The PDK used here is ASAP7 with modified .lib files: the timing, capacitance and power values were changed, while the .lef, .gds and wire RC files are unchanged. All results below are for the modified .lib, and differ from what the original PDK gives.

## src/rtl/hog_wr_pkg.sv

```systemverilog
// Shared FSM encoding and AXI encodings for the HOG feature AXI writer.
package hog_wr_pkg;

    typedef enum logic [2:0] {
        ST_IDLE,
        ST_KICK,
        ST_RUN,
        ST_WAIT_B,
        ST_DONE
    } wr_state_t;

    localparam logic [2:0] AXI_SIZE_64B   = 3'b110;
    localparam logic [1:0] AXI_BURST_INCR = 2'b01;
    localparam logic [1:0] AXI_RESP_OKAY  = 2'b00;
    localparam int         BYTES_PER_BEAT = 64;

endpackage

```

## src/rtl/hog_feature_axi_writer_if.sv

```systemverilog
// AXI4 write-only channel bundle (AW/W/B) between the feature writer and DDR.
interface hog_feature_axi_writer_if #(
    parameter int AXI_DW = 512,
    parameter int AXI_AW = 32
);
    logic [AXI_AW-1:0]   awaddr;
    logic [7:0]          awlen;
    logic [2:0]          awsize;
    logic [1:0]          awburst;
    logic                awvalid;
    logic                awready;
    logic [AXI_DW-1:0]   wdata;
    logic [AXI_DW/8-1:0] wstrb;
    logic                wlast;
    logic                wvalid;
    logic                wready;
    logic [1:0]          bresp;
    logic                bvalid;
    logic                bready;

    modport master (
        output awaddr, awlen, awsize, awburst, awvalid,
        input  awready,
        output wdata, wstrb, wlast, wvalid,
        input  wready,
        input  bresp, bvalid,
        output bready
    );

    modport slave (
        input  awaddr, awlen, awsize, awburst, awvalid,
        output awready,
        input  wdata, wstrb, wlast, wvalid,
        output wready,
        output bresp, bvalid,
        input  bready
    );
endinterface

```

## src/rtl/hog_wr_aw_gen.sv

```systemverilog
// Purpose: issues one INCR AW per burst, keeping at most MAX_OUTST bursts ahead of W.
// Latency: awvalid rises one cycle after an issue slot opens; addresses step by one burst.
// Backpressure: awvalid/awaddr held stable until awready; go low clears all state.
module hog_wr_aw_gen
    import hog_wr_pkg::*;
#(
    parameter int AXI_AW     = 32,
    parameter int BURST_LEN  = 16,
    parameter int NUM_BURSTS = 124,
    parameter int MAX_OUTST  = 2
) (
    input  logic              aclk,
    input  logic              arest,
    input  logic [AXI_AW-1:0] base,
    input  logic              go,
    input  logic              w_burst_done,
    input  logic              awready,
    output logic [AXI_AW-1:0] awaddr,
    output logic [7:0]        awlen,
    output logic [2:0]        awsize,
    output logic [1:0]        awburst,
    output logic              awvalid,
    output logic              aw_avail
);
    localparam int IDX_W       = $clog2(NUM_BURSTS + 1);
    localparam int OUT_W       = $clog2(MAX_OUTST + 1);
    localparam int BURST_SHIFT = $clog2(BURST_LEN * BYTES_PER_BEAT);

    logic [IDX_W-1:0] burst_idx;
    logic [OUT_W-1:0] outst;
    logic             aw_hs;
    logic             can_issue;

    assign aw_hs     = awvalid && awready;
    assign can_issue = go && !awvalid
                       && (burst_idx < IDX_W'(NUM_BURSTS))
                       && (outst < OUT_W'(MAX_OUTST));

    // Fixed fields are only driven while a request is presented so the bus idles at zero.
    assign awlen    = awvalid ? 8'(BURST_LEN - 1) : 8'd0;
    assign awsize   = awvalid ? AXI_SIZE_64B : 3'b000;
    assign awburst  = awvalid ? AXI_BURST_INCR : 2'b00;
    assign aw_avail = (outst != '0);

    always_ff @(posedge aclk) begin
        if (arest || !go) begin
            burst_idx <= '0;
            outst     <= '0;
            awvalid   <= 1'b0;
            awaddr    <= '0;
        end else begin
            if (aw_hs) begin
                awvalid   <= 1'b0;
                burst_idx <= burst_idx + 1'b1;
            end else if (can_issue) begin
                awvalid <= 1'b1;
                awaddr  <= base + (AXI_AW'(burst_idx) << BURST_SHIFT);
            end
            // Outstanding = AWs accepted minus W bursts fully sent.
            case ({aw_hs, w_burst_done})
                2'b10:   outst <= outst + 1'b1;
                2'b01:   outst <= outst - 1'b1;
                default: ;
            endcase
        end
    end
endmodule

```

## src/rtl/hog_feature_axi_writer.sv

```systemverilog
// Purpose: kicks the feature reader, buffers one word, writes a frame to DDR as INCR bursts (WR_PERF_CNT_EN adds perf_cycles).
// Latency: res_data_valid at cycle N gives wvalid at N+1 once the burst's AW is accepted.
// Backpressure: single-entry buffer; a word arriving while full without a W handshake is dropped and sets err.
module hog_feature_axi_writer
    import hog_wr_pkg::*;
#(
    parameter int AXI_DW      = 512,
    parameter int AXI_AW      = 32,
    parameter int BURST_LEN   = 16,
    parameter int TOTAL_BEATS = 1984,
    parameter int MAX_OUTST   = 2
) (
    input  logic              aclk,
    input  logic              arest,
    input  logic              start,
    input  logic [AXI_AW-1:0] base_addr,
    output logic              busy,
    output logic              done,
    output logic              err,
    output logic              res_start,
    output logic              w_handshake,
    output logic              wr_done,
    input  logic [AXI_DW-1:0] res_data,
    input  logic              res_data_valid,
`ifdef WR_PERF_CNT_EN
    output logic [31:0]       perf_cycles,
`endif
    hog_feature_axi_writer_if.master m_axi
);
    localparam int NUM_BURSTS = TOTAL_BEATS / BURST_LEN;
    localparam int BEAT_W     = $clog2(TOTAL_BEATS + 1);
    localparam int BIB_W      = $clog2(BURST_LEN);
    localparam int BCNT_W     = $clog2(NUM_BURSTS + 1);
    localparam logic [AXI_AW-1:0] ADDR_MASK = ~AXI_AW'(1023);

    wr_state_t         state, state_nxt;
    logic [AXI_AW-1:0] base_q;
    logic [BEAT_W-1:0] beat_cnt;
    logic [BIB_W-1:0]  beat_in_burst;
    logic [BCNT_W-1:0] b_cnt;
    logic [AXI_DW-1:0] buf_data;
    logic              buf_full;
    logic              aw_avail, w_hs, b_hs, accept, frame_start, active;
    logic              last_beat, w_burst_done, overflow, bad_resp;

    assign frame_start  = (state == ST_IDLE) && start;
    assign active       = (state == ST_RUN) || (state == ST_WAIT_B);
    assign accept       = (state == ST_KICK) || (state == ST_RUN);

    assign m_axi.wvalid = buf_full && aw_avail;
    assign m_axi.wdata  = buf_data;
    assign m_axi.wstrb  = m_axi.wvalid ? '1 : '0;
    assign m_axi.wlast  = (beat_in_burst == BIB_W'(BURST_LEN - 1));
    assign m_axi.bready = active;

    assign w_hs         = m_axi.wvalid && m_axi.wready;
    assign b_hs         = m_axi.bvalid && m_axi.bready;
    assign w_handshake  = w_hs;
    assign w_burst_done = w_hs && m_axi.wlast;
    assign last_beat    = w_hs && (beat_cnt == BEAT_W'(TOTAL_BEATS - 1));
    assign overflow     = accept && res_data_valid && buf_full && !w_hs;
    assign bad_resp     = b_hs && (m_axi.bresp != AXI_RESP_OKAY);

    always_ff @(posedge aclk) begin
        if (arest) state <= ST_IDLE;
        else       state <= state_nxt;
    end

    always_comb begin
        state_nxt = state;
        busy      = 1'b1;
        res_start = 1'b0;
        done      = 1'b0;
        wr_done   = 1'b0;
        unique case (state)
            ST_IDLE: begin
                busy = 1'b0;
                if (start) state_nxt = ST_KICK;
            end
            ST_KICK: begin
                res_start = 1'b1;
                state_nxt = ST_RUN;
            end
            ST_RUN:    if (last_beat) state_nxt = ST_WAIT_B;
            ST_WAIT_B: if (b_cnt == BCNT_W'(NUM_BURSTS)) state_nxt = ST_DONE;
            ST_DONE: begin
                done      = 1'b1;
                wr_done   = 1'b1;
                state_nxt = ST_IDLE;
            end
            default: state_nxt = ST_IDLE;
        endcase
    end

    always_ff @(posedge aclk) begin
        if (arest) begin
            base_q        <= '0;
            beat_cnt      <= '0;
            beat_in_burst <= '0;
            b_cnt         <= '0;
        end else if (frame_start) begin
            base_q        <= base_addr & ADDR_MASK;
            beat_cnt      <= '0;
            beat_in_burst <= '0;
            b_cnt         <= '0;
        end else begin
            if (w_hs) begin
                beat_cnt      <= beat_cnt + 1'b1;
                beat_in_burst <= m_axi.wlast ? '0 : beat_in_burst + 1'b1;
            end
            if (b_hs) b_cnt <= b_cnt + 1'b1;
        end
    end

    // A word may land in the same cycle the held word drains; only a true collision drops.
    always_ff @(posedge aclk) begin
        if (arest || frame_start) begin
            buf_full <= 1'b0;
            buf_data <= '0;
        end else if (accept && res_data_valid && (!buf_full || w_hs)) begin
            buf_full <= 1'b1;
            buf_data <= res_data;
        end else if (w_hs) begin
            buf_full <= 1'b0;
        end
    end

    always_ff @(posedge aclk) begin
        if (arest || frame_start)     err <= 1'b0;
        else if (overflow || bad_resp) err <= 1'b1;
    end

    hog_wr_aw_gen #(
        .AXI_AW     (AXI_AW),
        .BURST_LEN  (BURST_LEN),
        .NUM_BURSTS (NUM_BURSTS),
        .MAX_OUTST  (MAX_OUTST)
    ) u_aw_gen (
        .aclk         (aclk),
        .arest        (arest),
        .base         (base_q),
        .go           (active),
        .w_burst_done (w_burst_done),
        .awready      (m_axi.awready),
        .awaddr       (m_axi.awaddr),
        .awlen        (m_axi.awlen),
        .awsize       (m_axi.awsize),
        .awburst      (m_axi.awburst),
        .awvalid      (m_axi.awvalid),
        .aw_avail     (aw_avail)
    );

`ifdef WR_PERF_CNT_EN
    logic [31:0] perf_q;

    always_ff @(posedge aclk) begin
        if (arest || frame_start) perf_q <= '0;
        else if (state != ST_IDLE) perf_q <= perf_q + 32'd1;
    end

    assign perf_cycles = perf_q;
`endif
endmodule
```

## src/flat_wrapper.sv

```systemverilog
// flat-port wrapper written by rule: the top's interface ports become plain ports
module hog_feature_axi_writer_flat import hog_wr_pkg::*;
#(
    parameter int AXI_DW      = 512,
    parameter int AXI_AW      = 32,
    parameter int BURST_LEN   = 16,
    parameter int TOTAL_BEATS = 1984,
    parameter int MAX_OUTST   = 2
)
  (aclk, arest, start, base_addr, busy, done, err, res_start, w_handshake, wr_done, res_data, res_data_valid, m_axi_awaddr, m_axi_awlen, m_axi_awsize, m_axi_awburst, m_axi_awvalid, m_axi_awready, m_axi_wdata, m_axi_wstrb, m_axi_wlast, m_axi_wvalid, m_axi_wready, m_axi_bresp, m_axi_bvalid, m_axi_bready);
  hog_feature_axi_writer_if #(.AXI_DW(AXI_DW), .AXI_AW(AXI_AW)) m_axi_i ();
  input  logic aclk;
  input  logic arest;
  input  logic start;
  input  logic [AXI_AW-1:0] base_addr;
  output logic busy;
  output logic done;
  output logic err;
  output logic res_start;
  output logic w_handshake;
  output logic wr_done;
  input  logic [AXI_DW-1:0] res_data;
  input  logic res_data_valid;
  output wire logic [$bits(m_axi_i.awaddr)-1:0] m_axi_awaddr;
  output wire logic [$bits(m_axi_i.awlen)-1:0] m_axi_awlen;
  output wire logic [$bits(m_axi_i.awsize)-1:0] m_axi_awsize;
  output wire logic [$bits(m_axi_i.awburst)-1:0] m_axi_awburst;
  output wire logic [$bits(m_axi_i.awvalid)-1:0] m_axi_awvalid;
  input wire logic [$bits(m_axi_i.awready)-1:0] m_axi_awready;
  output wire logic [$bits(m_axi_i.wdata)-1:0] m_axi_wdata;
  output wire logic [$bits(m_axi_i.wstrb)-1:0] m_axi_wstrb;
  output wire logic [$bits(m_axi_i.wlast)-1:0] m_axi_wlast;
  output wire logic [$bits(m_axi_i.wvalid)-1:0] m_axi_wvalid;
  input wire logic [$bits(m_axi_i.wready)-1:0] m_axi_wready;
  input wire logic [$bits(m_axi_i.bresp)-1:0] m_axi_bresp;
  input wire logic [$bits(m_axi_i.bvalid)-1:0] m_axi_bvalid;
  output wire logic [$bits(m_axi_i.bready)-1:0] m_axi_bready;
  assign m_axi_awaddr = m_axi_i.awaddr;
  assign m_axi_awlen = m_axi_i.awlen;
  assign m_axi_awsize = m_axi_i.awsize;
  assign m_axi_awburst = m_axi_i.awburst;
  assign m_axi_awvalid = m_axi_i.awvalid;
  assign m_axi_i.awready = m_axi_awready;
  assign m_axi_wdata = m_axi_i.wdata;
  assign m_axi_wstrb = m_axi_i.wstrb;
  assign m_axi_wlast = m_axi_i.wlast;
  assign m_axi_wvalid = m_axi_i.wvalid;
  assign m_axi_i.wready = m_axi_wready;
  assign m_axi_i.bresp = m_axi_bresp;
  assign m_axi_i.bvalid = m_axi_bvalid;
  assign m_axi_bready = m_axi_i.bready;
  hog_feature_axi_writer #(.AXI_DW(AXI_DW), .AXI_AW(AXI_AW), .BURST_LEN(BURST_LEN), .TOTAL_BEATS(TOTAL_BEATS), .MAX_OUTST(MAX_OUTST)) u_core (.aclk(aclk), .arest(arest), .start(start), .base_addr(base_addr), .busy(busy), .done(done), .err(err), .res_start(res_start), .w_handshake(w_handshake), .wr_done(wr_done), .res_data(res_data), .res_data_valid(res_data_valid), .m_axi(m_axi_i));
endmodule
```

## config.mk

```make
export PLATFORM = asap7
export DESIGN_NAME = hog_feature_axi_writer_flat
export DESIGN_NICKNAME = d
export VERILOG_FILES = /design/src/rtl/hog_wr_pkg.sv /design/src/rtl/hog_feature_axi_writer_if.sv /design/src/rtl/hog_wr_aw_gen.sv /design/src/rtl/hog_feature_axi_writer.sv /design/src/flat_wrapper.sv
export SDC_FILE = /design/constraint.sdc
export NUM_CORES = 1
export LEC_CHECK = 0
export BUFFER_PORTS_ARGS = -buffer_cell BUFx4_ASAP7_75t_R
export CORE_AREA = 1 1 39.7 39.9
export CORNER = WC
export DETAILED_ROUTE_END_ITERATION = 8
export DIE_AREA = 0 0 40.7 40.9
export GPL_ROUTABILITY_DRIVEN = 0
export PLACE_DENSITY = 0.57
export SKIP_CTS_REPAIR_TIMING = 1
export SLEW_MARGIN = 20
export SYNTH_ARGS = -nofsm -noshare
export SYNTH_HDL_FRONTEND = slang
export SYNTH_HIERARCHICAL = 1
export SYNTH_MINIMUM_KEEP_SIZE = 0
export SYNTH_SLANG_ARGS = --single-unit
export WC_NLDM_LIB_FILES = /design/modified/asap7sc7p5t_AO_RVT_SS_nldm_211120.lib /design/modified/asap7sc7p5t_INVBUF_RVT_SS_nldm_220122.lib /design/modified/asap7sc7p5t_OA_RVT_SS_nldm_211120.lib /design/modified/asap7sc7p5t_SIMPLE_RVT_SS_nldm_211120.lib /design/modified/asap7sc7p5t_SEQ_RVT_SS_nldm_220123.lib
```

## constraint.sdc

```tcl
# times in ps, capacitances in fF
create_clock -name aclk -period 850 [get_ports aclk]
set_clock_uncertainty 15 [all_clocks]
set_input_delay 85 -clock aclk [delete_from_list [all_inputs] [get_ports aclk]]
set_output_delay 85 -clock aclk [all_outputs]
set_load 2 [all_outputs]
```

## asap7_excerpts/config.mk

```make
# Excerpt of asap7/config.mk
# A value set with ?= is a default, which the design's own settings replace.
export DONT_USE_CELLS          = *x1p*_ASAP7* *xp*_ASAP7*
export DONT_USE_CELLS          += SDF* ICG*
export PLACE_DENSITY ?= 0.60
export MIN_ROUTING_LAYER       ?= M2
export MIN_CLK_ROUTING_LAYER   ?= M4
export MAX_ROUTING_LAYER       ?= M7
```

## asap7_excerpts/tech.lef

```lef
# Excerpt of asap7/lef/asap7_tech_1x_201209.lef
LAYER M2
  TYPE ROUTING ;
  DIRECTION HORIZONTAL ;
  WIDTH 0.018 ;
  PITCH 0.045 0.036 ;
END M2
LAYER M3
  TYPE ROUTING ;
  DIRECTION VERTICAL ;
  PITCH 0.036 ;
  WIDTH 0.018 ;
END M3
LAYER M4
  TYPE ROUTING ;
  DIRECTION HORIZONTAL ;
  PITCH 0.048 ;
  WIDTH 0.024 ;
END M4
LAYER M5
  TYPE ROUTING ;
  DIRECTION VERTICAL ;
  PITCH 0.048 ;
  WIDTH 0.024 ;
END M5
LAYER M6
  TYPE ROUTING ;
  DIRECTION HORIZONTAL ;
  PITCH 0.064 ;
  WIDTH 0.032 ;
END M6
LAYER M7
  TYPE ROUTING ;
  DIRECTION VERTICAL ;
  PITCH 0.064 ;
  WIDTH 0.032 ;
  TYPE ROUTING ;
  DIRECTION VERTICAL ;
END M7
# Excerpt of asap7/lef/asap7sc7p5t_28_R_1x_220121a.lef
SITE asap7sc7p5t
  CLASS CORE ;
  SIZE 0.054 BY 0.270 ;
END asap7sc7p5t
```

## asap7_excerpts/setRC.tcl

```tcl
# Excerpt of asap7/setRC.tcl
# Resistance in kohm and capacitance in fF, per um of wire. Final timing uses extracted values instead.
set_layer_rc -layer M2 -resistance 4.62311E-02 -capacitance 1.84542E-01
set_layer_rc -layer M3 -resistance 3.63251E-02 -capacitance 1.53955E-01
set_layer_rc -layer M4 -resistance 2.03083E-02 -capacitance 1.89434E-01
set_layer_rc -layer M5 -resistance 1.93005E-02 -capacitance 1.71593E-01
set_layer_rc -layer M6 -resistance 1.18619E-02 -capacitance 1.76146E-01
set_layer_rc -layer M7 -resistance 1.25311E-02 -capacitance 1.47030E-01
set_wire_rc -signal -resistance 3.23151E-02 -capacitance 1.73323E-01
set_wire_rc -clock -resistance 5.13971E-02 -capacitance 1.44549E-01
```

## asap7_excerpts/modified/cells.lib

```liberty
/* Modified .lib (not the original ASAP7 values) */
/* Excerpt of the modified library that the flow read. It holds, for a selection of cell families,
   the type with the most total area after synthesis of run 1. It also covers part of the worst
   setup path after synthesis of run 1. Delay tables are given for some arcs of that path, cut to
   the rows and columns near its slews and loads. Where several tables fit an arc's edges, the
   slowest sets its delay; tables that set no delay on this path are left out. The other tables are
   samples, cut to their first index points. Units and nominal conditions, the same in each file,
   are given once. Everything else is left out. */
/* /design/modified/asap7sc7p5t_AO_RVT_SS_nldm_211120.lib (modified) */
library (asap7sc7p5t_AO_RVT_SS_nldm_211120) {
  delay_model : table_lookup;
  capacitive_load_unit (1,ff);
  leakage_power_unit : "1pW";
  time_unit : "1ps";
  voltage_unit : "1V";
  nom_voltage : 0.63;
  lu_table_template (delay_template_7x7_x1) {
    variable_1 : input_net_transition;
    variable_2 : total_output_net_capacitance;
  }
  cell (AO21x1_ASAP7_75t_R) {
    area : 0.08748;
    leakage_power () {
      value : 2744.38;
    }
    pin (Y) {
      direction : output;
      function : "(A1 * A2) + (B)";
      max_capacitance : 46.08;
      timing () {
        related_pin : "A1";
        timing_sense : positive_unate;
        timing_type : combinational;
        cell_rise (delay_template_7x7_x1) {
          index_1 ("5, 10");
          index_2 ("0.72, 1.44, 2.88");
          values ( \
            "23.7945, 28.8578, 38.1864", \
            "25.0121, 30.0784, 39.4057" \
          );
        }
      }
    }
    pin (A1) {
      direction : input;
      capacitance : 0.519651;
      rise_capacitance : 0.519651;
      fall_capacitance : 0.512131;
    }
    pin (A2) {
      direction : input;
      capacitance : 0.533535;
      rise_capacitance : 0.533294;
      fall_capacitance : 0.533535;
    }
    pin (B) {
      direction : input;
      capacitance : 0.534432;
      rise_capacitance : 0.530594;
      fall_capacitance : 0.534432;
    }
  }
}
/* /design/modified/asap7sc7p5t_INVBUF_RVT_SS_nldm_220122.lib (modified) */
library (asap7sc7p5t_INVBUF_RVT_SS_nldm_211120) {
  lu_table_template (delay_template_7x7_x1) {
    variable_1 : input_net_transition;
    variable_2 : total_output_net_capacitance;
  }
  cell (BUFx3_ASAP7_75t_R) {
    area : 0.08748;
    leakage_power () {
      value : 5459.68;
    }
    pin (Y) {
      direction : output;
      function : "A";
      max_capacitance : 92.16;
      timing () {
        related_pin : "A";
        timing_sense : positive_unate;
        timing_type : combinational;
        cell_rise (delay_template_7x7_x1) {
          index_1 ("5, 10");
          index_2 ("1.44, 2.88");
          values ( \
            "26.5831, 31.2264", \
            "28.7633, 33.3868" \
          );
        }
      }
    }
    pin (A) {
      direction : input;
      capacitance : 0.44078;
      rise_capacitance : 0.440742;
      fall_capacitance : 0.44078;
    }
  }
  cell (INVx1_ASAP7_75t_R) {
    area : 0.04374;
    leakage_power () {
      value : 1272.88;
    }
    pin (Y) {
      direction : output;
      function : "!A";
      max_capacitance : 46.08;
      timing () {
        related_pin : "A";
        timing_sense : negative_unate;
        timing_type : combinational;
        cell_rise (delay_template_7x7_x1) {
          index_1 ("5, 10, 20");
          index_2 ("0.72, 1.44");
          values ( \
            "10.8303, 15.9394", \
            "12.759, 17.9034", \
            "16.5789, 21.8314" \
          );
        }
      }
    }
    pin (A) {
      direction : input;
      capacitance : 0.532465;
      rise_capacitance : 0.532465;
      fall_capacitance : 0.531863;
    }
  }
}
/* /design/modified/asap7sc7p5t_OA_RVT_SS_nldm_211120.lib (modified) */
library (asap7sc7p5t_OA_RVT_SS_nldm_211120) {
  lu_table_template (delay_template_7x7_x1) {
    variable_1 : input_net_transition;
    variable_2 : total_output_net_capacitance;
  }
  power_lut_template (power_template_7x7_x1) {
    variable_1 : input_transition_time;
    variable_2 : total_output_net_capacitance;
  }
  cell (OA211x2_ASAP7_75t_R) {
    area : 0.11664;
    leakage_power () {
      value : 4781.25;
    }
    pin (Y) {
      direction : output;
      function : "(A1 * B * C) + (A2 * B * C)";
      max_capacitance : 92.16;
      timing () {
        related_pin : "A1";
        timing_sense : positive_unate;
        timing_type : combinational;
        cell_rise (delay_template_7x7_x1) {
          index_1 ("5, 10, 20");
          index_2 ("1.44, 2.88, 5.76");
          values ( \
            "49.9407, 58.5531, 72.9695", \
            "51.7722, 60.3635, 74.7973", \
            "55.6812, 64.2975, 78.7061" \
          );
        }
      }
      internal_power () {
        related_pin : "C";
        when : "(!A1 * A2 * B)";
        rise_power (power_template_7x7_x1) {
          index_1 ("5, 10, 20");
          index_2 ("1.44, 2.88");
          values ( \
            "0.170161, 0.17462", \
            "0.169361, 0.173833", \
            "0.167952, 0.172779" \
          );
        }
      }
    }
    pin (A1) {
      direction : input;
      capacitance : 0.362014;
      rise_capacitance : 0.360043;
      fall_capacitance : 0.362014;
    }
    pin (A2) {
      direction : input;
      capacitance : 0.385122;
      rise_capacitance : 0.385122;
      fall_capacitance : 0.384762;
    }
    pin (B) {
      direction : input;
      capacitance : 0.291954;
      rise_capacitance : 0.291954;
      fall_capacitance : 0.287948;
    }
    pin (C) {
      direction : input;
      capacitance : 0.300125;
      rise_capacitance : 0.300125;
      fall_capacitance : 0.294615;
    }
  }
}
/* /design/modified/asap7sc7p5t_SIMPLE_RVT_SS_nldm_211120.lib (modified) */
library (asap7sc7p5t_SIMPLE_RVT_SS_nldm_211120) {
  lu_table_template (delay_template_7x7_x1) {
    variable_1 : input_net_transition;
    variable_2 : total_output_net_capacitance;
  }
  power_lut_template (power_template_7x7_x1) {
    variable_1 : input_transition_time;
    variable_2 : total_output_net_capacitance;
  }
  cell (AND2x2_ASAP7_75t_R) {
    area : 0.08748;
    pin (Y) {
      direction : output;
      function : "(A * B)";
      max_capacitance : 92.16;
      timing () {
        related_pin : "B";
        timing_sense : positive_unate;
        timing_type : combinational;
        cell_rise (delay_template_7x7_x1) {
          index_1 ("10, 20, 40, 80");
          index_2 ("1.44, 2.88");
          values ( \
            "33.7921, 40.2697", \
            "37.4631, 43.9229", \
            "44.6361, 51.0696", \
            "55.1402, 61.7636" \
          );
        }
      }
    }
    pin (A) {
      direction : input;
      capacitance : 0.371422;
      rise_capacitance : 0.371422;
      fall_capacitance : 0.362838;
    }
    pin (B) {
      direction : input;
      capacitance : 0.407022;
      rise_capacitance : 0.406607;
      fall_capacitance : 0.407022;
    }
  }
  cell (AND3x1_ASAP7_75t_R) {
    area : 0.08748;
    leakage_power () {
      value : 1854.59;
    }
    pin (Y) {
      direction : output;
      function : "(A * B * C)";
      max_capacitance : 46.08;
    }
    pin (A) {
      direction : input;
      capacitance : 0.455394;
      rise_capacitance : 0.454048;
      fall_capacitance : 0.455394;
    }
    pin (B) {
      direction : input;
      capacitance : 0.42424;
      rise_capacitance : 0.42424;
      fall_capacitance : 0.416647;
    }
    pin (C) {
      direction : input;
      capacitance : 0.423585;
      rise_capacitance : 0.423585;
      fall_capacitance : 0.414524;
    }
  }
  cell (MAJx2_ASAP7_75t_R) {
    area : 0.13122;
    leakage_power () {
      value : 5300.58;
    }
    pin (Y) {
      direction : output;
      function : "(A * B) + (A * C) + (B * C)";
      max_capacitance : 92.16;
      timing () {
        related_pin : "A";
        timing_sense : positive_unate;
        timing_type : combinational;
        cell_rise (delay_template_7x7_x1) {
          index_1 ("5, 10, 20");
          index_2 ("1.44, 2.88, 5.76");
          values ( \
            "28.539, 33.8396, 43.0186", \
            "29.9119, 35.1977, 44.3878", \
            "32.7892, 38.0634, 47.2361" \
          );
        }
      }
    }
    pin (A) {
      direction : input;
      capacitance : 0.533645;
      rise_capacitance : 0.53337;
      fall_capacitance : 0.533645;
    }
    pin (B) {
      direction : input;
      capacitance : 1.00438;
      rise_capacitance : 0.996317;
      fall_capacitance : 1.00438;
    }
    pin (C) {
      direction : input;
      capacitance : 0.847316;
      rise_capacitance : 0.847316;
      fall_capacitance : 0.845677;
    }
  }
  cell (NAND2x1_ASAP7_75t_R) {
    area : 0.08748;
    leakage_power () {
      value : 2325.37;
    }
    pin (Y) {
      direction : output;
      function : "(!A) + (!B)";
      max_capacitance : 46.08;
      timing () {
        related_pin : "B";
        timing_sense : negative_unate;
        timing_type : combinational;
        cell_rise (delay_template_7x7_x1) {
          index_1 ("20, 40, 80");
          index_2 ("0.72, 1.44, 2.88");
          values ( \
            "26.1465, 33.2564, 47.4817", \
            "34.4272, 43.7877, 58.4415", \
            "45.8519, 58.5752, 78.412" \
          );
        }
      }
      internal_power () {
        related_pin : "B";
        rise_power (power_template_7x7_x1) {
          index_1 ("5, 10, 20");
          index_2 ("0.72, 1.44");
          values ( \
            "0.165672, 0.170854", \
            "0.158868, 0.165357", \
            "0.153585, 0.157085" \
          );
        }
      }
    }
    pin (A) {
      direction : input;
      capacitance : 0.647429;
      rise_capacitance : 0.647429;
      fall_capacitance : 0.624694;
    }
    pin (B) {
      direction : input;
      capacitance : 0.647111;
      rise_capacitance : 0.647046;
      fall_capacitance : 0.647111;
    }
  }
  cell (NOR2x1_ASAP7_75t_R) {
    area : 0.08748;
    leakage_power () {
      value : 2164.05;
    }
    pin (Y) {
      direction : output;
      function : "(!A * !B)";
      max_capacitance : 46.08;
      timing () {
        related_pin : "B";
        timing_sense : negative_unate;
        timing_type : combinational;
        cell_rise (delay_template_7x7_x1) {
          index_1 ("40, 80, 160");
          index_2 ("1.44, 2.88, 5.76");
          values ( \
            "32.5029, 44.722, 66.9324", \
            "40.889, 57.429, 82.6718", \
            "51.2126, 73.2545, 106.762" \
          );
        }
      }
    }
    pin (A) {
      direction : input;
      capacitance : 0.667546;
      rise_capacitance : 0.648295;
      fall_capacitance : 0.667546;
    }
    pin (B) {
      direction : input;
      capacitance : 0.678514;
      rise_capacitance : 0.678514;
      fall_capacitance : 0.677291;
    }
  }
  cell (OR2x2_ASAP7_75t_R) {
    area : 0.08748;
    leakage_power () {
      value : 3262.26;
    }
    pin (Y) {
      direction : output;
      function : "(A) + (B)";
      max_capacitance : 92.16;
    }
    pin (A) {
      direction : input;
      capacitance : 0.397349;
      rise_capacitance : 0.3903;
      fall_capacitance : 0.397349;
    }
    pin (B) {
      direction : input;
      capacitance : 0.40893;
      rise_capacitance : 0.40893;
      fall_capacitance : 0.408085;
    }
  }
  cell (OR5x1_ASAP7_75t_R) {
    area : 0.11664;
    pin (Y) {
      direction : output;
      function : "(A) + (B) + (C) + (D) + (E)";
      max_capacitance : 46.08;
      timing () {
        related_pin : "E";
        timing_sense : positive_unate;
        timing_type : combinational;
        cell_fall (delay_template_7x7_x1) {
          index_1 ("40, 80");
          index_2 ("0.72, 1.44, 2.88");
          values ( \
            "101.372, 110.714, 125.506", \
            "108.204, 117.511, 132.242" \
          );
        }
      }
    }
    pin (A) {
      direction : input;
      capacitance : 0.405769;
      rise_capacitance : 0.405769;
      fall_capacitance : 0.40402;
    }
    pin (B) {
      direction : input;
      capacitance : 0.365181;
      rise_capacitance : 0.359943;
      fall_capacitance : 0.365181;
    }
    pin (C) {
      direction : input;
      capacitance : 0.363883;
      rise_capacitance : 0.357064;
      fall_capacitance : 0.363883;
    }
    pin (D) {
      direction : input;
      capacitance : 0.364958;
      rise_capacitance : 0.356926;
      fall_capacitance : 0.364958;
    }
    pin (E) {
      direction : input;
      capacitance : 0.396203;
      rise_capacitance : 0.38734;
      fall_capacitance : 0.396203;
    }
  }
  cell (TIELOx1_ASAP7_75t_R) {
    area : 0.04374;
    leakage_power () {
      value : 2.34172;
    }
    pin (L) {
      direction : output;
      function : "0";
    }
  }
  cell (XNOR2x2_ASAP7_75t_R) {
    area : 0.16038;
    leakage_power () {
      value : 6330.32;
    }
    pin (Y) {
      direction : output;
      function : "(A * B) + (!A * !B)";
      max_capacitance : 92.16;
      timing () {
        related_pin : "B";
        timing_sense : negative_unate;
        timing_type : combinational;
        when : "!A";
        cell_rise (delay_template_7x7_x1) {
          index_1 ("10, 20, 40");
          index_2 ("1.44, 2.88");
          values ( \
            "67.4805, 75.5462", \
            "72.0426, 80.0959", \
            "80.7042, 88.7711" \
          );
        }
      }
    }
    pin (A) {
      direction : input;
      capacitance : 0.649578;
      rise_capacitance : 0.648991;
      fall_capacitance : 0.649578;
    }
    pin (B) {
      direction : input;
      capacitance : 0.61833;
      rise_capacitance : 0.61833;
      fall_capacitance : 0.557027;
    }
  }
}
/* /design/modified/asap7sc7p5t_SEQ_RVT_SS_nldm_220123.lib (modified) */
library (asap7sc7p5t_SEQ_RVT_SS_nldm_220123) {
  lu_table_template (delay_template_7x7) {
    variable_1 : input_net_transition;
    variable_2 : total_output_net_capacitance;
  }
  power_lut_template (passive_power_template_7x1) {
    variable_1 : input_transition_time;
  }
  cell (DFFHQNx1_ASAP7_75t_R) {
    area : 0.2916;
    leakage_power () {
      value : 6516.86;
    }
    pin (QN) {
      direction : output;
      function : "IQN";
      max_capacitance : 46.08;
      timing () {
        related_pin : "CLK";
        timing_sense : non_unate;
        timing_type : rising_edge;
        cell_fall (delay_template_7x7) {
          index_1 ("5, 10, 20");
          index_2 ("0.72, 1.44, 2.88");
          values ( \
            "96.5206, 108.152, 126.461", \
            "99.0587, 110.684, 129.012", \
            "104.125, 115.75, 134.065" \
          );
        }
      }
    }
    pin (CLK) {
      direction : input;
      capacitance : 0.406441;
      rise_capacitance : 0.406376;
      fall_capacitance : 0.406441;
      internal_power () {
        when : "(!D * !QN)";
        fall_power (passive_power_template_7x1) {
          index_1 ("5, 10");
          values ( \
            "0.731109, 0.727702" \
          );
        }
      }
    }
    pin (D) {
      direction : input;
      capacitance : 0.477501;
      rise_capacitance : 0.477501;
      fall_capacitance : 0.471978;
    }
    ff (IQN,IQNN) {
      clocked_on : "CLK";
      next_state : "!D";
    }
  }
}
```

The following results are with the modified .lib, not the original.
==> The excerpt's cells in the synthesized netlist of run 1 <==
{ "synth_cells_by_type": {"columns": ["cell_type", "count", "area_um2"], "rows": [
  ["DFFHQNx1", 603, 175.835],
  ["OA211x2", 558, 65.085],
  ["NAND2x1", 538, 47.064],
  ["BUFx3", 485, 42.428],
  ["INVx1", 599, 26.200],
  ["AND3x1", 36, 3.149],
  ["OR2x2", 31, 2.712],
  ["AO21x1", 28, 2.449],
  ["XNOR2x2", 15, 2.406],
  ["AND2x2", 27, 2.362],
  ["OR5x1", 8, 0.933],
  ["MAJx2", 4, 0.525],
  ["NOR2x1", 6, 0.525],
  ["TIELOx1", 2, 0.087],
  ["types not in the excerpt (28)", 450, 39.249],
  ["total", 3390, 411.010]
]} }

==> Slew, load and delay along the worst setup path after synthesis of run 1 <==
Ideal clock, no wire load.
{ "synth_path_start": {"path_kind": "register to register", "launch_clk_at_ps": 0.0} }
{ "synth_arcs": {"columns": ["cell_type", "pins", "edges", "input_slew_ps", "fanout", "output_load_fF", "arc_delay_ps", "t_out_ps"], "rows": [
  ["DFFHQNx1", "CLK to QN", "rise to fall", 0.0, 4, 2.33, 116.9, 116.9],
  ["NAND2x1", "B to Y", "fall to rise", 69.0, 3, 2.09, 62.7, 179.6],
  ["NAND2x1", "A to Y", "rise to fall", 75.0, 9, 3.63, 60.3, 240.0],
  ["OR5x1", "E to Y", "fall to fall", 68.6, 3, 1.78, 119.1, 359.0],
  ["NOR2x1", "B to Y", "fall to rise", 50.3, 3, 1.67, 36.8, 395.9],
  ["XNOR2x2", "B to Y", "rise to fall", 48.0, 1, 0.56, 91.6, 487.4],
  ["XNOR2x2", "B to Y", "fall to rise", 24.1, 1, 0.41, 68.0, 555.5],
  ["AND2x2", "B to Y", "rise to rise", 23.0, 1, 0.48, 34.2, 589.7]
]} }
{ "synth_capture": {"arrival_ps": 589.7, "t_required_ps": 795.0, "setup_slack_ps": 205.4} }

The following results are with the modified .lib, not the original.
==> results of run 1 <==
## worst max-delay path: cells and delay by family, from the launching register on
| kind | cells | cell delay (ps) |
|---|---|---|
| AOI/OAI and AO/OA | 1 | 72 |
| xor gates and xnor gates | 1 | 83 |
| buffers and inverters | 2 | 133 |
| DFF | 1 | 157 |
| and+or+nand+nor | 2 | 181 |
## synthesized netlist by cell type, types with 13 or more instances
cell	number	area (sq um)
NAND2x1	538	47.06
OA211x2	558	65.09
INVx1	599	26.20
OR2x2	31	2.712
AND2x2	27	2.362
DFFHQNx1	603	175.8
XNOR2x2	15	2.406
OA21x2	13	1.327
BUFx2	342	24.93
AND3x1	36	3.149
BUFx3	485	42.43
AO21x1	28	2.449
## layout make-up
| type | count | area share (%) |
|---|---|---|
| Clock buffer | 66 | 3.154 |
| Clock inverter | 15 | 0.3443 |
| Inverter | 601 | 4.714 |
| Multi-Input combinational cell | 1346 | 24.99 |
| Sequential cell | 603 | 31.46 |
| Tap cell | 358 | 1.868 |
| Tie cell | 16 | 0.1252 |
| Timing Repair Buffer | 2049 | 33.34 |
## worst paths after layout
kind | endpoint | startpoint | cells after the start | slack [ps]
worst max register to register | u_core/m_axi.wdata[105] | u_core/state[1] | 6 | 87
worst min-delay path | u_core/m_axi.wdata[404] | res_data[404] | 2 | -21
worst max-delay path | u_core/m_axi.wdata[105] | u_core/state[1] | 6 | 87
worst min register to register | u_core/u_aw_gen/awaddr[30] | u_core/u_aw_gen/awaddr[30] | 1 | 93
## per-stage QoR
stage	util, %	hold slack [ps]	power [mW]	setup slack (ps)
CTS	33.32	-91.14	2.116	90.50
finish	37.44	-21.35	2.155	87.44
detailed placement	32.01	92.31	1.573	135.3
global route	37.44	-42.27	2.207	60.10
global placement	31.99	92.47	1.573	138.8
floorplan	-	55.02	1.484	205.4
## flip-flops by register name, summed over array words and instances, names as in the netlist
register,cells
u_core/state,3
u_core/base_q,22
u_core/u_aw_gen/burst_idx,7
u_core/beat_cnt,11
u_core/m_axi.wdata,512
u_core/buf_full,1
u_core/b_cnt,7
u_core/beat_in_burst,4
u_core/u_aw_gen/awvalid,1
u_core/err,1
u_core/u_aw_gen/awaddr,32
u_core/u_aw_gen/outst,2
## layout by cell type (no fill, tap or decap), drive strengths merged, types with 8 or more instances in the layout
master / n
XNOR2: 20
BUF: 2115
TIELO: 16
OR4: 9
OR5: 8
DFFHQN: 603
NAND2: 538
OA211: 558
OR3: 12
XOR2: 12
AND2: 27
INV: 613
OR2: 31
AO21: 28
AND3: 36
OA21: 13
OAI21: 11
## power groups by stage
stage | registers, mW | clock network (mW) | logic (mW)
6_report | 1.20 | 0.568 | 0.385
5_1_grt | 1.20 | 0.600 | 0.405
4_1_cts | 1.20 | 0.578 | 0.337
3_5_place_dp | 1.24 | 0 | 0.335
3_3_place_gp | 1.24 | 0 | 0.335
2_1_floorplan | 1.24 | 0 | 0.249
## logic make-up after synthesis
kind of cell               count (synthesis)
and+or+nand+nor                          673
AOI/OAI and AO/OA                        636
adders and majority gates                  5
buffers and inverters                   1439
DFF                                      603
xor gates and xnor gates                  32
other                                      2
## layer usage
layer	vias up	GRT usage, %	routed length, um
M1	12610	-	-
M6	0	0	0
M5	2	5.351	1122
M4	785	6.171	1607
M7	-	0	0
M3	2257	14.22	5446
M2	16270	16.42	4536
==> run summary, run 1 <==
Vias per cell - 6.316
Layout Nets - 5217
Clock Tree Root - BUFx8
Slew Limit Fails - 0
Final hold vios - 119
DP Area - 477.9 sq um
Final WL - 12.71 mm
WS Path Type - reg2reg
Failing checks - negative hold slack
CP max stage delay - 157 ps
Initial DRC Count - 756
Worst Path Required - 966 ps
Design Area, Final - 558.9 sq um
Critical Path AT - 878 ps
CP Launch Type - flop
Initial Util - 27.53%
Final std cells w/o fill - 5054
Die height - 40.90 um
Xor-xnor portion of the synthesized cell area - 1.277%
Asr flop ratio synth - 0%
Vias in the first global route - 25800
Die X - 40.70 um
Worst hold slack - -21.35 ps
Ratio of cells with drive above 1 in the final layout - 59.54%
Die area - 0.001665 sq mm
Clk buf depth - 3
CTS tree - done
Sequential power share - 55.7%
Ports - 1184
Number of max-cap violations - 0
Rows - 143
Top achievable clock speed - 1311 MHz
Post-synth top flop - DFFHQNx1
Compound-Gate Fraction of Synth Area - 18.05%
Via count - 31920
Adder-cell share of the synthesized area - 0.1774%
Remaining global-route overflow - 0
Mapped Area - 411.0 sq um
Detail Route Antenna Nets - 0
Layout area overhead - 35.98%
TritonRoute pass-1 iters - 4
Static leakage - 17740 nW
Relative slew slack - 17.16%
Clock slew at reported path FFs - 25 ps
Worst-Skew Late Latency - 172 ps
DRC viols - 0
First-pass GRT wire length - 17.00 mm
Antenna fix cells - 0
Gate Count Post-Synth - 3390
Gate power share - 17.9%
Yosys cell types - 42
Crit-path cells - XNOR2x1 -> OR4x2 -> BUFx6f -> BUFx6f -> NAND2x1 -> OA211x2
Final setup viols - 0
Num CTS Buffers - 46
FF+latch count, synth - 603
Internal Power - 1.734 mW
Net Sw Frac - 18.71%
Status - complete, but fails checks
Syn Area/Cell - 0.1212 sq um
Register area share after synthesis - 42.78%
Pwr Density - 3856 mW/mm^2
Crit path time final - 762.6 ps
Synth warn - 34
Largest net degree at the start of global routing - 93
Worst Path Max Fanout - 84
Largest family of logic cells by synthesized area - buffers and inverters
NetSw - 0.4033 mW
Routed WL per cell - 2.515 um
Post-synthesis simple-gate area fraction - 14.48%
Crit. End Element - flop
Worst VDD drop - 1.877 mV
PortBufs - 1167
Hold crit path type - in2reg
CORE AREA - 0.001493 sq mm
CTS H-Tree Depth - 2
Register area - 175.8 sq um
Worst-margin pin slew - 265.1 ps
Sink Count - 603
Final TNS setup - 0 ps
Fillcell total - 6937
Most common cell on crit path - BUFx6f
GRT Total Usage - 8.415%
Clock share of power - 26.4%
Dpl hpwl - 9.638 mm
RSZ-0062 raised after global routing - no
Final period util - 89.71%
Slowest CP cell - DFFHQNx1
Cell Count Post-Placement - 4130
Multi-input gate area - 139.7 sq um
Note: power is estimated with default switching activity, not from simulation.
==> inputs of run 2 (changes only) <==
Settings changed: CTS_BUF_LIST set to BUFx4_ASAP7_75t_R BUFx8_ASAP7_75t_R BUFx16f_ASAP7_75t_R, SKIP_CTS_REPAIR_TIMING 1 to not set.
The following results are with the modified .lib, not the original.
==> run 2 against run 1 <==
Against the previous run:
- the flow now finishes without violations
- flip-flop and latch count is the same
- clock-buffer cell count fell by 6
- power is 0.47% higher
- sequential share of layout area fell by 0.92 points
- global-route usage increased by 0.36 points
- utilization is 1.1 points higher
- design area grew 3.0%
- largest power group unchanged
- combinational power is 4% higher
- fmax rose by 2.7%
- sequential power hardly changed
==> run summary, run 2 (synthesis gave the netlist of run 1 again) <==
Final hold vios - 0 (was 119)
Routed WL per cell - 2.436 um (was 2.515 um)
Num CTS Buffers - 46 (unchanged)
Rows - 143 (unchanged)
Layout area overhead - 40.10% (was 35.98%)
Detail Route Antenna Nets - 0 (unchanged)
Crit. End Element - flop (unchanged)
Reg-to-Reg End - u_core/m_axi.wdata[105] (unchanged)
Worst Path Required - 966 ps (about the same)
Layout Nets - 5453 (was 5217)
Clk buf depth - 3 (unchanged)
Hold Crit Depth - 3 (was 2)
Remaining global-route overflow - 0 (unchanged)
Top achievable clock speed - 1347 MHz (was 1311 MHz)
Crit-path cells - XNOR2x1 -> OR4x2 -> BUFx6f -> BUFx6f -> NAND2x1 -> OA211x2 (unchanged)
Initial DRC Count - 763 (was 756)
Vias per cell - 6.296 (was 6.316)
Cell Count Post-Placement - 4130 (unchanged)
WHS Endpoint - u_core/m_axi.wdata[217] (was u_core/m_axi.wdata[404])
Final setup viols - 0 (unchanged)
Status - finished clean (was complete, but fails checks)
GRT Total Usage - 8.774% (was 8.415%)
Relative slew slack - 25.77% (was 17.16%)
Initial Util - 27.53% (unchanged)
Pwr Density - 3761 mW/mm^2 (was 3856 mW/mm^2)
Crit path time final - 742.2 ps (was 762.6 ps)
Die X - 40.70 um (unchanged)
Post_cts resized - 0
Ports - 1184 (unchanged)
CTS H-Tree Depth - 2 (unchanged)
Reg2Reg Depth - 6 (unchanged)
Worst-margin pin slew - 237.5 ps (was 265.1 ps)
CTS tree - done (unchanged)
CORE AREA - 0.001493 sq mm (unchanged)
Antenna fix cells - 0 (unchanged)
RSZ-0062 raised after global routing - no (unchanged)
Most frequent cells in the layout - 1174 x BUFx4, 1079 x BUFx2, 603 x DFFHQNx1, 599 x INVx1, 558 x OA211x2 (was 1174 x BUFx4, 843 x BUFx2, 603 x DFFHQNx1, 599 x INVx1, 558 x OA211x2)
Max reg flops - 512 (unchanged)
Most common cell on crit path - BUFx6f (unchanged)
Number of max-cap violations - 0 (unchanged)
Die area - 0.001665 sq mm (unchanged)
Worst-Skew Late Latency - 171 ps (was 172 ps)
Final TNS setup - 0 ps (unchanged)
Die height - 40.90 um (unchanged)
Critical Path AT - 858 ps (was 878 ps)
DRC viols - 0 (unchanged)
CP Launch Type - flop (unchanged)
R2R setup slack - 108 ps (was 87 ps)
Hold wc startpoint - res_data[217] (was res_data[404])
First-pass GRT wire length - 18.10 mm (was 17.00 mm)
Final std cells w/o fill - 5290 (was 5054)
Hold crit path type - in2reg (unchanged)
Slowest CP cell - DFFHQNx1 (unchanged)
Commonest non-fill, non-tap cell in the layout - BUFx4 (unchanged)
Via count - 33310 (was 31920)
Clock slew at reported path FFs - 26 ps (was 25 ps)
Ratio of cells with drive above 1 in the final layout - 61.48% (was 59.54%)
Final period util - 87.32% (was 89.71%)
Sink Count - 603 (unchanged)
Final WL - 12.89 mm (was 12.71 mm)
TritonRoute pass-1 iters - 4 (unchanged)
Vias in the first global route - 30170 (was 25800)
WS Path Type - reg2reg (unchanged)
CP max stage delay - 156 ps (was 157 ps)
Slew Limit Fails - 0 (unchanged)
Total Power - 2.165 mW (was 2.155 mW)
PortBufs - 1167 (unchanged)
FF-to-FF Start - u_core/state[1] (unchanged)
Largest net degree at the start of global routing - 93 (unchanged)
Dpl hpwl - 9.638 mm (unchanged)
Static leakage - 18160 nW (was 17740 nW)
Clock Tree Root - BUFx8 (unchanged)
Worst Path Max Fanout - 84 (unchanged)
Worst VDD drop - 1.895 mV (was 1.877 mV)
-- run 2: cell types whose count changed in the layout (fill, tap and decap cells not counted) --
cell	change
BUFx6f	-6
BUFx12f	-4
INVx2	+6
BUFx2	+236
BUFx16f	+4
-- run 2: layout make-up --
cell class,instances,area [sq um]
Clock inverter,21,2.274
Sequential cell,603,175.8
Tap cell,358,10.44
Fill cell,6859,917.0
Inverter,601,26.35
Timing Repair Buffer,2285,203.6
Tie cell,16,0.6998
Clock buffer,60,16.99
Multi-Input combinational cell,1346,139.7
-- run 2: timing repair --
item                       in CTS  in global routing
setup endpoints to repair       0                  0
hold buffers                  844                235
setup buffers                   0                  0
hold endpoints to repair      544                119
-- run 2: critical path: cells and delay by family (launching register included) --
family	cells	cell delay (ps)
compound gates	1	70
xor+xnor	1	83
buf+inv	2	137
flops	1	156
simple gates	2	175
-- run 2: per-layer routing --
| metal | up-vias | routed length (um) | part of all wire [%] | global-route usage, % |
|---|---|---|---|---|
| M6 | 0 | 0 | 0 | 0 |
| M1 | 13080 | - | - | - |
| M5 | 0 | 1058 | 8.2 | 4.201 |
| M3 | 2371 | 5625 | 44 | 16.32 |
| M2 | 17080 | 4661 | 36 | 17.78 |
| M7 | - | 0 | 0 | 0 |
| M4 | 782 | 1541 | 12 | 5.115 |
-- run 2: worst max path at each step --
stage	start	endpoint
detailed placement	u_core/state[1]	u_core/m_axi.wdata[156]
finish	u_core/state[1]	u_core/m_axi.wdata[105]
floorplan	u_core/u_aw_gen/outst[0]	u_core/u_aw_gen/outst[0]
global placement	u_core/state[1]	u_core/m_axi.wdata[178]
CTS	u_core/u_aw_gen/outst[0]	w_handshake
global route	u_core/u_aw_gen/outst[0]	w_handshake
-- run 2: stage by stage --
| step | cell area [sq um] | hold slack [ps] | utilization [%] | setup slack, ps |
|---|---|---|---|---|
| 6_report | 575.8 | 20.03 | 38.57 | 107.8 |
| 5_1_grt | 575.8 | 1.020 | 38.57 | 60.09 |
| 4_1_cts | 558.7 | -38.77 | 37.43 | 91.16 |
| 3_5_place_dp | 477.9 | 92.31 | 32.01 | 135.3 |
| 3_3_place_gp | 477.5 | 92.47 | 31.99 | 138.8 |
| 2_1_floorplan | 411.6 | 55.02 | - | 205.4 |
-- run 2: power by group --
group | internal [mW] | switching [mW]
combinational | 0.237 | 0.148
clock | 0.325 | 0.238
sequential | 1.18 | 0.0217
total | 1.74 | 0.408
==> inputs of run 3 (changes only) <==
Settings changed: RECOVER_POWER set to 100.
Clock period 850 ps to 700 ps, I/O delays scaled along.
The following results are with the modified .lib, not the original.
==> run 3 against run 2 <==
Against the previous run:
- routed wire length is 0.54% higher
- register-to-register slack worse by 81 ps
- sequential share of layout area is 0.21 points lower
- power is 20% higher
- global-route usage hardly changed
- utilization is 0.27 points higher
- fmax is 10% higher
- critical endpoint is now u_core/m_axi.wdata[283]
- clock power is 16% higher
- first-iteration DRC count is 3.0% lower
- via count is 0.37% higher
- flip-flop and latch count stayed put
- final cell count is 0.81% higher
==> run summary, run 3 (synthesis gave the netlist of run 1 again) <==
Status - finished clean (unchanged)
Gate power share - 18.7% (was 18.5%)
Worst-Skew Late Latency - 168 ps (was 171 ps)
Final period util - 96.19% (was 87.32%)
Worst VDD drop - 2.272 mV (was 1.895 mV)
Initial Util - 27.53% (unchanged)
Top achievable clock speed - 1485 MHz (was 1347 MHz)
Setup ws final - 26.70 ps (was 107.8 ps)
Vias per cell - 6.268 (was 6.296)
First-pass GRT wire length - 18.17 mm (was 18.10 mm)
Most common cell on crit path - BUFx6f (unchanged)
M2 Wirelength - 4.702 mm (was 4.661 mm)
Final WL - 12.96 mm (was 12.89 mm)
Slowest CP cell - DFFHQNx1 (unchanged)
Detail Route Antenna Nets - 0 (unchanged)
Reg-to-Reg End - u_core/m_axi.wdata[283] (was u_core/m_axi.wdata[105])
R2R setup slack - 27 ps (was 108 ps)
Die X - 40.70 um (unchanged)
Final hold vios - 0 (unchanged)
CP max stage delay - 127 ps (was 156 ps)
Via count - 33430 (was 33310)
PortBufs - 1167 (unchanged)
Antenna fix cells - 0 (unchanged)
GRT Total Usage - 8.800% (was 8.774%)
Most frequent cells in the layout - 1176 x BUFx4, 1096 x BUFx2, 603 x DFFHQNx1, 599 x INVx1, 558 x OA211x2 (was 1174 x BUFx4, 1079 x BUFx2, 603 x DFFHQNx1, 599 x INVx1, 558 x OA211x2)
M4 routed WL - 1.530 mm (was 1.541 mm)
Die height - 40.90 um (unchanged)
Number of max-cap violations - 0 (unchanged)
DP Worst Slack - 16.07 ps (was 135.3 ps)
CP startpoint - u_core/u_aw_gen/outst[0] (was u_core/state[1])
Static leakage - 18330 nW (was 18160 nW)
DRC viols - 0 (unchanged)
Initial DRC Count - 740 (was 763)
Crit-path cells - NAND2x2 -> AOI21x1 -> OR4x2 -> BUFx6f -> BUFx6f -> BUFx6f -> NAND2x1 -> OA211x2 (was XNOR2x1 -> OR4x2 -> BUFx6f -> BUFx6f -> NAND2x1 -> OA211x2)
FF-to-FF Start - u_core/u_aw_gen/outst[0] (was u_core/state[1])
RSZ-0062 raised after global routing - no (unchanged)
Routed WL per cell - 2.429 um (was 2.436 um)
Final std cells w/o fill - 5333 (was 5290)
Final setup viols - 0 (unchanged)
Clk buf depth - 3 (unchanged)
Clock Tree Root - BUFx8 (unchanged)
Layout area overhead - 41.07% (was 40.10%)
Worst Path Max Fanout - 27 (was 84)
Clock slew at reported path FFs - 28 ps (was 26 ps)
Clock share of power - 25.2% (was 26.0%)
Sequential power share - 56.1% (was 55.5%)
Slew Limit Fails - 0 (unchanged)
CORE AREA - 0.001493 sq mm (unchanged)
Fillcell total - 6862 (was 6859)
Max reg flops - 512 (unchanged)
Pwr Density - 4485 mW/mm^2 (was 3761 mW/mm^2)
Dpl hpwl - 9.792 mm (was 9.638 mm)
Vias in the first global route - 30140 (was 30170)
Final TNS setup - 0 ps (unchanged)
Ratio of cells with drive above 1 in the final layout - 61.85% (was 61.48%)
Sink Count - 603 (unchanged)
Crit. End Element - flop (unchanged)
Num CTS Buffers - 45 (was 46)
Ports - 1184 (unchanged)
Critical Path End - u_core/m_axi.wdata[283] (was u_core/m_axi.wdata[105])
Hold crit path type - in2reg (unchanged)
Relative slew slack - 33.82% (was 25.77%)
WS Path Type - reg2reg (unchanged)
CTS H-Tree Depth - 2 (unchanged)
Critical Path AT - 793 ps (was 858 ps)
M3 routed WL - 5.703 mm (was 5.625 mm)
NetSw - 0.4927 mW (was 0.4085 mW)
Final Util - 38.84% (was 38.57%)
Layout Nets - 5495 (was 5453)
Reg2Reg Depth - 8 (was 6)
TritonRoute pass-1 iters - 4 (unchanged)
Largest net degree at the start of global routing - 97 (was 93)
Commonest non-fill, non-tap cell in the layout - BUFx4 (unchanged)
Worst Path Required - 819 ps (was 966 ps)
Worst-margin pin slew - 211.8 ps (was 237.5 ps)
CP Launch Type - flop (unchanged)
Net Sw Frac - 18.94% (was 18.86%)
Remaining global-route overflow - 0 (unchanged)
Rows - 143 (unchanged)
Cell Count Post-Placement - 4163 (was 4130)
Internal Power - 2.090 mW (was 1.739 mW)
Die area - 0.001665 sq mm (unchanged)
Crit path time final - 673.3 ps (was 742.2 ps)
CTS tree - done (unchanged)
[run 3: changes by cell type in the layout (fill, tap and decap cells not counted), sizes merged]
| cell | delta |
|---|---|
| INV | +1 |
| CKINVDC | +1 |
| BUF | +41 |
[run 3: how the worst min path moves through the flow]
stage	from	to	slack, ps	cells after the start
floorplan	arest	u_core/state[0]	40	1
global placement	u_core/u_aw_gen/awaddr[21]	u_core/u_aw_gen/awaddr[21]	93	1
detailed placement	u_core/u_aw_gen/awaddr[21]	u_core/u_aw_gen/awaddr[21]	93	1
CTS	res_data[330]	u_core/m_axi.wdata[330]	-54	2
global route	res_data[47]	u_core/m_axi.wdata[47]	2	4
finish	res_data[47]	u_core/m_axi.wdata[47]	23	4
[run 3: final cells by class]
class	instances	area, sq um	area share, %
clock buffers	58	15.91	2.743
clock inverters	23	2.552	0.4401
inverters	601	26.35	4.544
multi-input cells	1346	139.9	24.13
flip-flops and latches	603	175.8	30.33
well taps	358	10.44	1.800
tie cells	16	0.6998	0.1207
repair buffers	2328	208.2	35.90
[run 3: routing by layer]
layer  track usage [%]  vias to the layer above
M1                   -                    13160
M2               18.28                    17110
M3               16.24                     2384
M4               4.740                      766
M5               4.300                        2
M6                   0                        0
M7                   0                        -
[run 3: power by group through the flow]
stage               clock [mW]  combinational, mW  sequential [mW]
finish                   0.655              0.487             1.46
global route             0.692              0.512             1.46
CTS                      0.667              0.474             1.46
detailed placement           0              0.412             1.50
global placement             0              0.411             1.50
floorplan                    0              0.300             1.50
[run 3: worst max-delay path, delay by kind of cell, from the launching register on]
family	cells	cell delay, ps
compound gates	2	93
buf+inv	3	172
flops	1	127
simple gates	3	205
[run 3: metrics by stage]
stage,power (mW),area (sq um),hold slack (ps)
2_1_floorplan,1.799,411.6,40.02
3_3_place_gp,1.914,482.3,92.91
3_5_place_dp,1.915,482.7,92.57
4_1_cts,2.599,563.4,-53.56
5_1_grt,2.663,579.8,2.215
6_report,2.601,579.8,22.54
[run 3: what timing repair did]
item | in CTS | in global routing
pin swaps | 0 | 2
resized for setup | 2 | 8
setup buffers | 1 | 5
hold buffers | 850 | 233
endpoints found under the hold margin | 548 | 117
setup endpoints to repair | 32 | 58
